--- config.mk ---
export PLATFORM = ihp-sg13g2
export DESIGN_NAME = generador_imm
export DESIGN_NICKNAME = d
export VERILOG_FILES = /design/src/rtl/gen_imm_pkg.sv /design/src/rtl/imm_fmt_decode.sv /design/src/rtl/generador_imm.sv
export SDC_FILE = /design/constraint.sdc
export NUM_CORES = 1
export LEC_CHECK = 0
export BUFFER_PORTS_ARGS = -buffer_cell sg13g2_buf_4
export CAP_MARGIN = 15
export CORE_MARGIN = 22
export CORE_UTILIZATION = 49
export CTS_CLUSTER_DIAMETER = 120
export DETAILED_ROUTE_END_ITERATION = 8
export PLACE_DENSITY_LB_ADDON = 0.05
export SLEW_MARGIN = 20
export SYNTH_ARGS = -nofsm -noshare
export SYNTH_HDL_FRONTEND = slang
export SYNTH_SLANG_ARGS = --single-unit
--- constraint.sdc ---
create_clock -name clk -period 1.5 [get_ports clk]
set_input_delay 0.3 -clock clk [delete_from_list [all_inputs] [get_ports clk]]
set_output_delay 0.3 -clock clk [all_outputs]
set_load 0.01 [all_outputs]
--- src/rtl/gen_imm_pkg.sv ---
`default_nettype none
// ============================================================================
// Module      : gen_imm_pkg
// Description : Shared RV64 opcode constants and immediate-format enum
// Revision    : 1.0
// ============================================================================
package gen_imm_pkg;

    localparam logic [6:0] OPC_LOAD     = 7'b0000011;
    localparam logic [6:0] OPC_OP_IMM   = 7'b0010011;
    localparam logic [6:0] OPC_OP_IMM32 = 7'b0011011;
    localparam logic [6:0] OPC_JALR     = 7'b1100111;
    localparam logic [6:0] OPC_STORE    = 7'b0100011;
    localparam logic [6:0] OPC_BRANCH   = 7'b1100011;
    localparam logic [6:0] OPC_LUI      = 7'b0110111;
    localparam logic [6:0] OPC_AUIPC    = 7'b0010111;
    localparam logic [6:0] OPC_JAL      = 7'b1101111;
    localparam logic [6:0] OPC_OP       = 7'b0110011;

    typedef enum logic [2:0] {
        FMT_I    = 3'd0,
        FMT_S    = 3'd1,
        FMT_B    = 3'd2,
        FMT_U    = 3'd3,
        FMT_J    = 3'd4,
        FMT_NONE = 3'd5
    } imm_fmt_e;

endpackage
`default_nettype wire

--- src/rtl/imm_fmt_decode.sv ---
`default_nettype none
// ============================================================================
// Module      : imm_fmt_decode
// Description : Opcode to immediate-format map; illegal flag only when
//               GENIMM_ILLEGAL_FLAG_EN is defined
// Revision    : 1.0
// ============================================================================
module imm_fmt_decode
    import gen_imm_pkg::*;
(
    input  logic [6:0] opcode_i,
    output imm_fmt_e   fmt_o
`ifdef GENIMM_ILLEGAL_FLAG_EN
    ,
    output logic       illegal_o
`endif
);

    logic illegal_d;

    always_comb begin
        fmt_o     = FMT_NONE;
        illegal_d = 1'b0;
        case (opcode_i)
            OPC_LOAD, OPC_OP_IMM, OPC_OP_IMM32, OPC_JALR: fmt_o = FMT_I;
            OPC_STORE:                                    fmt_o = FMT_S;
            OPC_BRANCH:                                   fmt_o = FMT_B;
            OPC_LUI, OPC_AUIPC:                           fmt_o = FMT_U;
            OPC_JAL:                                      fmt_o = FMT_J;
            // R-type carries no immediate but is a legal instruction
            OPC_OP:                                       fmt_o = FMT_NONE;
            default:                                      illegal_d = 1'b1;
        endcase
    end

`ifdef GENIMM_ILLEGAL_FLAG_EN
    assign illegal_o = illegal_d;
`else
    logic unused_illegal;
    assign unused_illegal = illegal_d;
`endif

endmodule
`default_nettype wire

--- src/rtl/generador_imm.sv ---
`default_nettype none
// ============================================================================
// Module      : generador_imm
// Description : RV64 decode-stage immediate generator, one-cycle registered;
//               GENIMM_ILLEGAL_FLAG_EN adds a registered illegal output
// Revision    : 1.0
// ============================================================================
module generador_imm
    import gen_imm_pkg::*;
#(
    parameter int XLEN = 64,
    parameter int ILEN = 32
) (
    input  logic            clk,
    input  logic            rst,
    input  logic            in_valid,
    input  logic [ILEN-1:0] Offset,
    output logic            out_valid,
    output logic [XLEN-1:0] Inmediato
`ifdef GENIMM_ILLEGAL_FLAG_EN
    ,
    output logic            illegal
`endif
);

    imm_fmt_e        imm_fmt;
    logic [XLEN-1:0] imm_d;
    logic [XLEN-1:0] imm_q;
    logic            valid_q;
    logic            sgn;

    assign sgn = Offset[ILEN-1];

`ifdef GENIMM_ILLEGAL_FLAG_EN
    logic illegal_dec;
    logic illegal_q;

    imm_fmt_decode u_dec (
        .opcode_i  (Offset[6:0]),
        .fmt_o     (imm_fmt),
        .illegal_o (illegal_dec)
    );

    always_ff @(posedge clk) begin
        if (rst) illegal_q <= 1'b0;
        else     illegal_q <= in_valid & illegal_dec;
    end

    assign illegal = illegal_q;
`else
    imm_fmt_decode u_dec (
        .opcode_i (Offset[6:0]),
        .fmt_o    (imm_fmt)
    );
`endif

    always_comb begin
        imm_d = '0;
        case (imm_fmt)
            FMT_I: imm_d = {{(XLEN-12){sgn}}, Offset[31:20]};
            FMT_S: imm_d = {{(XLEN-12){sgn}}, Offset[31:25], Offset[11:7]};
            FMT_B: imm_d = {{(XLEN-13){sgn}}, Offset[31], Offset[7],
                            Offset[30:25], Offset[11:8], 1'b0};
            FMT_U: imm_d = {{(XLEN-32){sgn}}, Offset[31:12], 12'b0};
            FMT_J: imm_d = {{(XLEN-21){sgn}}, Offset[31], Offset[19:12],
                            Offset[20], Offset[30:21], 1'b0};
            default: imm_d = '0;
        endcase
    end

    // Immediate is held while idle so execute can reuse it without a restall
    always_ff @(posedge clk) begin
        if (rst) begin
            imm_q   <= '0;
            valid_q <= 1'b0;
        end else begin
            valid_q <= in_valid;
            if (in_valid) imm_q <= imm_d;
        end
    end

    assign Inmediato = imm_q;
    assign out_valid = valid_q;

endmodule
`default_nettype wire

==> results of run 1 <==
## kinds of logic (layout without fill, tap and decap cells)
family	count (synthesis)	count (layout)	share of synthesized area
simple gates	81	81	0.2013
compound gates	78	78	0.2093
mux	1	1	0.005134
flops	33	33	0.4575
buf+inv	61	155	0.1248
other cells	1	33	0.002054
## worst min-delay path by stage
| stage | endpoint | cells after the start | slack [ns] |
|---|---|---|---|
| 6_report | Inmediato[7] | 3 | 0.25 |
| 5_1_grt | Inmediato[7] | 3 | 0.23 |
| 4_1_cts | Inmediato[7] | 3 | 0.24 |
| 3_5_place_dp | Inmediato[8] | 2 | 0.28 |
| 3_3_place_gp | Inmediato[9] | 2 | 0.28 |
| 2_1_floorplan | Inmediato[10] | 2 | 0.29 |
## where the power goes
part           switching, mW  total, mW  internal [mW]
registers             0.0130       1.24           1.23
logic                  0.124      0.247          0.123
clock network          0.220      0.454          0.234
## routing by layer
metal   wire length (um)  vias to the layer above
Metal1                 -                     1082
Metal2              4320                      883
Metal3              4446                       63
Metal4               245                        0
Metal5                 0                        -
## worst max-delay path, delay by kind of cell, from the launching register on
| family | cells | cell delay [ns] |
|---|---|---|
| buffers and inverters | 5 | 0.60 |
| flip-flops | 1 | 0.27 |
## final cells by class
cell class                 count  share of cell area
sequential                    33              0.3082
inverter                      15             0.01557
tie                           33             0.04566
timing repair buffer         124              0.3182
multi-input combinational    160              0.2802
clock buffer                   9             0.02490
clock inverter                 7            0.007264
## flip-flops by register name (all words and copies together), names as in the netlist
name / flops
out_valid: 1
Inmediato: 32
## cells in the mapped netlist
cell | count | area share
nand2_2 | 1 | 0.0031
and2_1 | 1 | 0.0026
nor2b_1 | 3 | 0.0077
inv_1 | 15 | 0.023
nand2_1 | 25 | 0.051
tiehi | 1 | 0.0021
or3_1 | 1 | 0.0036
o21ai_1 | 46 | 0.12
mux2_1 | 1 | 0.0051
buf_1 | 43 | 0.088
buf_8 | 1 | 0.0067
nand2b_1 | 2 | 0.0051
a21oi_1 | 18 | 0.046
nor4_2 | 2 | 0.012
buf_4 | 1 | 0.0041
nor4_1 | 2 | 0.0062
nor3_2 | 3 | 0.014
dfrbpq_1 | 33 | 0.46
nor3_1 | 14 | 0.036
nand3_1 | 1 | 0.0026
a221oi_1 | 2 | 0.0082
nor2_1 | 24 | 0.049
buf_2 | 1 | 0.0026
a22oi_1 | 12 | 0.037
and4_1 | 1 | 0.0041
and3_1 | 1 | 0.0036
## metrics by stage
stage / instances / hold slack (ns) / setup WS [ns]
final: 381 / 0.2486 / 0.1274
after global routing: 381 / 0.2279 / 0.04605
after CTS: 381 / 0.2386 / 0.1054
after detailed placement: 365 / 0.2781 / 0.05234
after global placement: 365 / 0.2755 / 0.1154
after floorplan: 287 / 0.2869 / 0.3659
==> flow_summary_export.csv, run 1 <==
group,metric,value,unit
floorplan,fp.dieArea,16620,um2
layout,layout.nets,411,
global_route,metal2_usage,0.1838,
power,leakage,152.6,nW
clock_network,cts_tree,"done",
critical_path,crit_top_cell,"buf_8",
clock_network,cts-hold-fix-buffers,0,
drt,viasPerCell,5.323,
sta,period_needed,1.373,ns
clock_network,clk_latency,0.22,ns
placement,place_area,5077,um2
critical_path,cp.required,1.20,ns
sta,worst_pin_slew,0.5511,ns
clock_network,max-clock-path-buffers,2,
clock_network,cts_resized,0,
hold_path,min_path_type,"in2reg",
drt,drt-initial-drc-count,136,
clock_network,root_buffer,"buf_4",
logic_synthesis,ys_seq_area_frac,0.4575,
global_route,grt_use_metal4,0,
placement,place.gp.congestion,0.5542,
drt,routedWlPerCell,23.65,um
sta,clock.fmax,728.5,MHz
power,powerDensity,370.9,nW/um2
drt,vias,2028,
logic_synthesis,synth.distinct_cells,26,
sta,fin_tns_setup,0,ns
floorplan,taps,0,
sta,setup_viol,0,
clock_network,post-cts-setup-buffers,0,
floorplan,die_y,128.9,um
logic_synthesis,syn_inst,255,
layout,antennaDiodeCount,0,
drt,ant_nets,0,
sta,finalMaxSlewViolations,0,
sta,drv_fanout,0,
layout,layout_commonest_cell,"buf_4",
global_route,grt_pass1_wl,13460,um
global_route,busiest_layer,"Metal2",
global_route,antenna_found_initial,0,
drt,drt_first_pass_iters,4,
layout,layout-drive-gt1-share,0.3097,
logic_synthesis,ys_warn_count,1,
clock_network,clock_sinks,33,
layout,final_cell_area,5245,um2
drt,drt_wl_total,9012,um
floorplan,rows,22,
layout,multi_input_area,1470,um2
critical_path,cpMaxStageDelayCell,"dfrbpq_1",
sta,rsz0062_at_grt,"no",
layout,area_growth,48.41,%
logic_synthesis,syn_area,3534,um2
critical_path,timing.rr.start,"Inmediato[20]",
layout,final_cell_mix,"buf_4, o21ai_1, dfrbpq_1, tiehi, nand2_1",
critical_path,worstPathArrival,1.07,ns
placement,port_buffers,99,
sta,fin_crit_sh,0.9151,
critical_path,timing.rr.end,"Inmediato[20]",
clock_network,clk_pin_slew_worst_paths,0.04,ns
layout,final_core_util,0.7466,
floorplan,chipWidth,128.9,um
critical_path,r2r_slack,0.86,ns
critical_path,critical_path_class,"reg2out",
sta,fin_skew,0,ns
critical_path,slowest_delay,0.27,ns
floorplan,core_area,7025,um2
placement,place_hpwl,7437,um
critical_path,worstSetupStartpoint,"Inmediato[62]",
layout,regArea,1617,um2
critical_path,r2r_cells,4,
power,vdd_drop_max,0.003678,V
sta,hold_viol_final,0,
clock_network,htreeDepth,3,
critical_path,worstSetupStartpointType,"flip-flop",
run_status,status,"complete, no violations",
hold_path,hp-start,"Offset[27]",
power,finalPower,1.945,mW
clock_network,cts_made_buffers,9,
critical_path,endpoint_kind,"primary output",
floorplan,start_util,0.5031,
global_route,globalRoute.totalOverflow,0,
layout,nFillCells,332,
global_route,grt_max_degree,9,
critical_path,cp_max_fo,8,
global_route,grt_pass1_vias,2068,
sta,slew_headroom,0.7802,
logic_synthesis,synth.avg_cell_area,13.86,um2
logic_synthesis,synth-seq-cells,33,
critical_path,crit_end,"Inmediato[36]",
floorplan,pin_count,100,
run,cap_violations,0,
critical_path,worstPathCellList,"buf_8 -> buf_8 -> buf_8 -> buf_1 -> buf_4",
global_route,grtUsagemetal3,0.1237,
drt,drc,0,
global_route,grt_use_total,0.07503,
No activity file was read; power rests on OpenSTA's default activity.
==> run 2: changes to the inputs <==
CORE_UTILIZATION = 47   (was 49)
SYNTH_HIERARCHICAL = 1   (was not set)
==> flow_summary_export.csv, run 2 <==
group,metric,value,unit
power,sequentialPowerShare,0.643,
clock_network,htreeDepth,3,
placement,place.gp.congestion,0.5469,
floorplan,core_area,6630,um2
critical_path,cp_max_fo,8,
global_route,globalRoute.totalOverflow,0,
critical_path,timing.rr.start,"Inmediato[62]",
critical_path,critical_path_buf_inv_count,3,
sta,finalMaxSlewViolations,0,
layout,final_cell_mix,"buf_4, dfrbpq_1, tiehi",
layout,stdcell_count,333,
drt,ant_nets,0,
logic_synthesis,ys_seq_area_frac,0.4901,
floorplan,start_util,0.4975,
floorplan,taps,0,
critical_path,critical_path_class,"in2reg",
critical_path,r2r_slack,0.97,ns
critical_path,worstPathArrival,1.36,ns
floorplan,rows,21,
sta,fin_tns_setup,0,ns
sta,setup_viol,0,
power,power_frac_comb,0.118,
layout,layout.nets,363,
drt,drt_first_pass_iters,4,
power,powerDensity,395.5,nW/um2
global_route,grt_max_degree,9,
power,finalPower,1.932,mW
layout,largest_reg_flops,32,
clock_network,cts_resized,0,
critical_path,worstSetupStartpointType,"input port",
global_route,grt_pass1_vias,1713,
sta,clock.fmax,793.2,MHz
global_route,grt_use_total,0.07267,
power,p_sw,0.3432,mW
layout,layout-drive-gt1-share,0.3574,
floorplan,chipWidth,127.8,um
placement,port_buffers,99,
drt,detailroute.wirelength.metal3,3074,um
drt,drt-initial-drc-count,108,
placement,place_hpwl,7025,um
layout,final_core_util,0.7370,
power,p_sw_frac,0.1776,
clock_network,clk_latency,0.22,ns
critical_path,worstSetupStartpoint,"Offset[5]",
drt,routedWlPerCell,24.95,um
floorplan,fp.dieArea,16330,um2
drt,viasPerCell,5.003,
logic_synthesis,syn_inst,208,
clock_network,cts-hold-fix-buffers,0,
drt,vias,1666,
hold_path,hp-start,"rst",
logic_synthesis,yosysTopAreaCellShare,0.4901,
clock_network,clk_pin_slew_worst_paths,0.04,ns
critical_path,worstPathCellList,"buf_4 -> nor2b_2 -> mux2_1 -> nand4_1 -> buf_2 -> and2_2 -> o21ai_1 -> buf_1 -> a21oi_1 -> nor2_1",
drt,drc,0,
logic_synthesis,synth-seq-cells,33,
run_status,status,"complete, no violations",
power,leakage,148.2,nW
drt,drt_wl_total,8308,um
clock_network,cts_made_buffers,9,
logic_synthesis,synth_top_cell_by_area,"dfrbpq_1",
drt,wl_metal4,138,um
sta,worst_pin_slew,0.1691,ns
critical_path,critPathTopFamily,"buffers and inverters",
power,vdd_drop_max,0.004780,V
hold_path,min_path_type,"in2reg",
floorplan,pin_count,100,
clock_network,root_buffer,"buf_4",
logic_synthesis,synth.distinct_cells,29,
drt,wirelength_metal2,5095,um
power,pwr-share-clk,0.239,
sta,fin_skew,0,ns
run,cap_violations,0,
sta,hold_viol_final,0,
logic_synthesis,ys_warn_count,4,
layout,antennaDiodeCount,0,
logic_synthesis,syn_area,3299,um2
clock_network,clock_sinks,33,
logic_synthesis,yosys-top-cells-area,"dfrbpq_1, buf_1, o21ai_1, a21oi_1, and2_1",
critical_path,slowest_delay,0.18,ns
logic_synthesis,synth_most_common_cell,"buf_1",
logic_synthesis,synth_ff_type,"dfrbpq_1",
clock_network,cts_tree,"done",
sta,rsz0062_at_grt,"no",
clock_network,post-cts-setup-buffers,0,
sta,drv_fanout,0,
global_route,grt_pass1_wl,12450,um
clock_network,max-clock-path-buffers,2,
sta,period_needed,1.261,ns
sta,slew_headroom,0.9326,
sta,fin_crit_sh,0.8405,
power,p_int,1.589,mW
placement,post-place-cells,317,
logic_synthesis,yosys-top-cells-count,"buf_1, dfrbpq_1, o21ai_1",
critical_path,cpMaxStageDelayCell,"buf_1",
critical_path,endpoint_kind,"flip-flop",
floorplan,die_y,127.8,um
critical_path,cp.required,1.60,ns
logic_synthesis,synth.avg_cell_area,15.86,um2
layout,layout_commonest_cell,"buf_4",
global_route,antenna_found_initial,0,
layout,area_growth,48.13,%
[run 2: power groups by stage]
stage	clock [mW]	sequential, mW	combinational, mW
after floorplan	0	1.26	0.100
after global placement	0	1.26	0.228
after detailed placement	0	1.26	0.229
after CTS	0.470	1.24	0.230
after global routing	0.505	1.24	0.251
final	0.461	1.24	0.229
[run 2: cell type report]
type / instances / area (um2)
fill: 324 / 1744
sequential: 33 / 1617
timing repair buffer: 120 / 1595
inverter: 2 / 10.89
multi-input combinational: 129 / 1256
tie: 33 / 239.5
clock inverter: 7 / 38.10
clock buffer: 9 / 130.6
[run 2: worst paths after layout]
check,to,cells past startpoint
hold / removal,out_valid,2
setup / recovery,Inmediato[17],10
setup reg to reg,Inmediato[62],2
hold reg to reg,Inmediato[0],2
[run 2: routing by layer]
layer   share of wire  GRT usage
Metal3           0.37    0.09589
Metal2           0.61     0.2096
Metal4          0.017          0
Metal5              0          0
[run 2: kinds of logic after synthesis]
| kind of cell | Yosys count | synth area share |
|---|---|---|
| AO/OA/AOI/OAI | 65 | 0.1979 |
| buffers and inverters | 45 | 0.1271 |
| other | 1 | 0.002200 |
| multiplexers | 3 | 0.01760 |
| AND/OR/NAND/NOR | 59 | 0.1562 |
| XOR/XNOR | 2 | 0.008802 |
| flip-flops | 33 | 0.4901 |
[run 2: metrics by stage]
stage	hold slack, ns	instance area, um2	setup WS, ns
finish	0.2555	4886	0.2392
global route	0.2377	4886	0.1306
CTS	0.2447	4886	0.2460
detailed placement	0.3048	4717	0.03645
global placement	0.3010	4717	0.05808
floorplan	0.3033	3531	0.1104
==> run 3: changes to the inputs <==
CORE_UTILIZATION = 43   (was 47)
clock period = 1.04 ns   (was 1.5 ns; I/O delays follow)
==> flow_summary_export.csv, run 3 (same netlist as run 2, synthesis figures left out) <==
group,metric,value,unit
clock_network,clock_sinks,33,
drt,viasPerCell,4.960,
critical_path,r2r_slack,0.47,ns
run_status,violations,"negative setup slack",
critical_path,timing.rr.end,"Inmediato[62]",
hold_path,whs_path_depth,2,
sta,hold_viol_final,0,
critical_path,endpoint_kind,"flip-flop",
sta,fin_skew,0,ns
global_route,grt_use_total,0.06893,
global_route,grt_max_degree,9,
sta,setup_viol,26,
floorplan,fp.dieArea,17310,um2
critical_path,slowest_delay,0.21,ns
placement,place.gp.congestion,0.6047,
floorplan,core_area,7265,um2
drt,vias,1736,
drt,drt-initial-drc-count,53,
global_route,globalRoute.totalOverflow,0,
hold_path,min_path_type,"in2reg",
floorplan,rows,22,
sta,fin_crit_sh,1.065,
critical_path,cpMaxStageDelayCell,"mux2_2",
global_route,grt_pass1_vias,1849,
clock_network,max-clock-path-buffers,2,
clock_network,cts_tree,"done",
clock_network,clk_pin_slew_worst_paths,0.04,ns
run_status,status,"finished, violations left",
hold_path,hp-start,"rst",
critical_path,critical_path_class,"in2reg",
drt,drc,0,
layout,area_growth,60.34,%
global_route,antenna_found_initial,0,
critical_path,critPathTopFamily,"simple AND/OR/NAND/NOR gates",
critical_path,crit_top_cell,"nor2_2",
layout,layout_commonest_cell,"buf_4",
placement,place_hpwl,6815,um
placement,dp_worst_setup_slack,-0.3597,ns
placement,port_buffers,99,
drt,drt_first_pass_iters,4,
sta,finalMaxSlewViolations,0,
critical_path,cp_max_fo,8,
layout,layout-drive-gt1-share,0.4571,
critical_path,timing.rr.start,"Inmediato[62]",
layout,final_cell_mix,"buf_4, tiehi, dfrbpq_1",
critical_path,worstPathCellList,"buf_16 -> nor2b_2 -> mux2_1 -> nand4_1 -> buf_4 -> buf_2 -> nor2_2 -> mux2_2 -> a21oi_2 -> nor2_2",
power,powerDensity,533.6,nW/um2
floorplan,die_y,131.6,um
sta,slew_headroom,0.9261,
power,leakage,168.6,nW
sta,setup_slack,-0.06734,ns
sta,rsz0062_at_grt,"yes",
hold_path,worstHoldEndpoint,"Inmediato[0]",
clock_network,htreeDepth,3,
run,cap_violations,0,
clock_network,cts_made_buffers,9,
floorplan,taps,0,
layout,largest_reg_flops,32,
critical_path,critical_path_buf_inv_count,3,
critical_path,worstSetupStartpointType,"input port",
sta,fin_tns_setup,-1.033,ns
floorplan,pin_count,100,
clock_network,root_buffer,"buf_4",
critical_path,worstPathArrival,1.21,ns
drt,ant_nets,0,
critical_path,cp.required,1.15,ns
drt,routedWlPerCell,24.57,um
floorplan,start_util,0.4540,
sta,clock.fmax,903.1,MHz
clock_network,cts-hold-fix-buffers,0,
layout,layout.nets,380,
clock_network,clk_latency,0.22,ns
layout,antennaDiodeCount,0,
critical_path,worstSetupStartpoint,"Offset[5]",
critical_path,r2r_cells,3,
sta,period_needed,1.107,ns
floorplan,chipWidth,131.6,um
global_route,grt_pass1_wl,12850,um
sta,worst_pin_slew,0.1853,ns
drt,drt_wl_total,8600,um
sta,drv_fanout,0,
power,vdd_drop_max,0.003484,V
run 3: metal layers:
metal	part of all wire	wire length (um)	vias up	global-route usage
Metal4	0.012	102	0	0
Metal1	-	-	954	-
Metal2	0.50	4325	761	0.1621
Metal3	0.49	4172	21	0.1185
Metal5	0	0	-	0
run 3: layout make-up:
cell class | instances | area (um2)
clock buffer | 9 | 130.6
clock inverter | 7 | 38.10
inverter | 2 | 10.89
timing repair buffer | 137 | 1882
multi-input combinational | 129 | 1370
tie | 33 | 239.5
sequential | 33 | 1618
fill | 364 | 1976
run 3: power by group:
group | total, mW | switching (mW) | internal, mW
logic | 0.379 | 0.166 | 0.213
clock network | 0.650 | 0.313 | 0.337
registers | 1.79 | 0.0190 | 1.77
total | 2.82 | 0.498 | 2.32
run 3: how the worst max path moves through the flow:
stage	end	slack, ns	cells after the start
floorplan	Inmediato[26]	-0.12	8
global placement	Inmediato[23]	-0.34	10
detailed placement	Inmediato[23]	-0.36	10
CTS	Inmediato[7]	-0.05	9
global route	Inmediato[29]	-0.14	9
finish	Inmediato[16]	-0.07	10
run 3: through the flow:
stage / hold WS [ns] / total power, mW / instance area [um2] / std cells / utilization
after detailed placement: 0.3118 / 2.159 / 4832 / 323 / 0.6651
after floorplan: 0.3033 / 1.967 / 3551 / 240 / -
final: 0.1413 / 2.822 / 5289 / 350 / 0.7280
after global placement: 0.3034 / 2.154 / 4832 / 323 / 0.6651
after global routing: 0.1194 / 2.943 / 5289 / 350 / 0.7280
after CTS: 0.1323 / 2.836 / 5207 / 348 / 0.7168
run 3: repair_timing:
action                     in CTS  in global routing
gates resized for setup        22                 12
setup endpoints to repair      47                 42
pin swaps                      13                  7
setup buffers                   9                  2
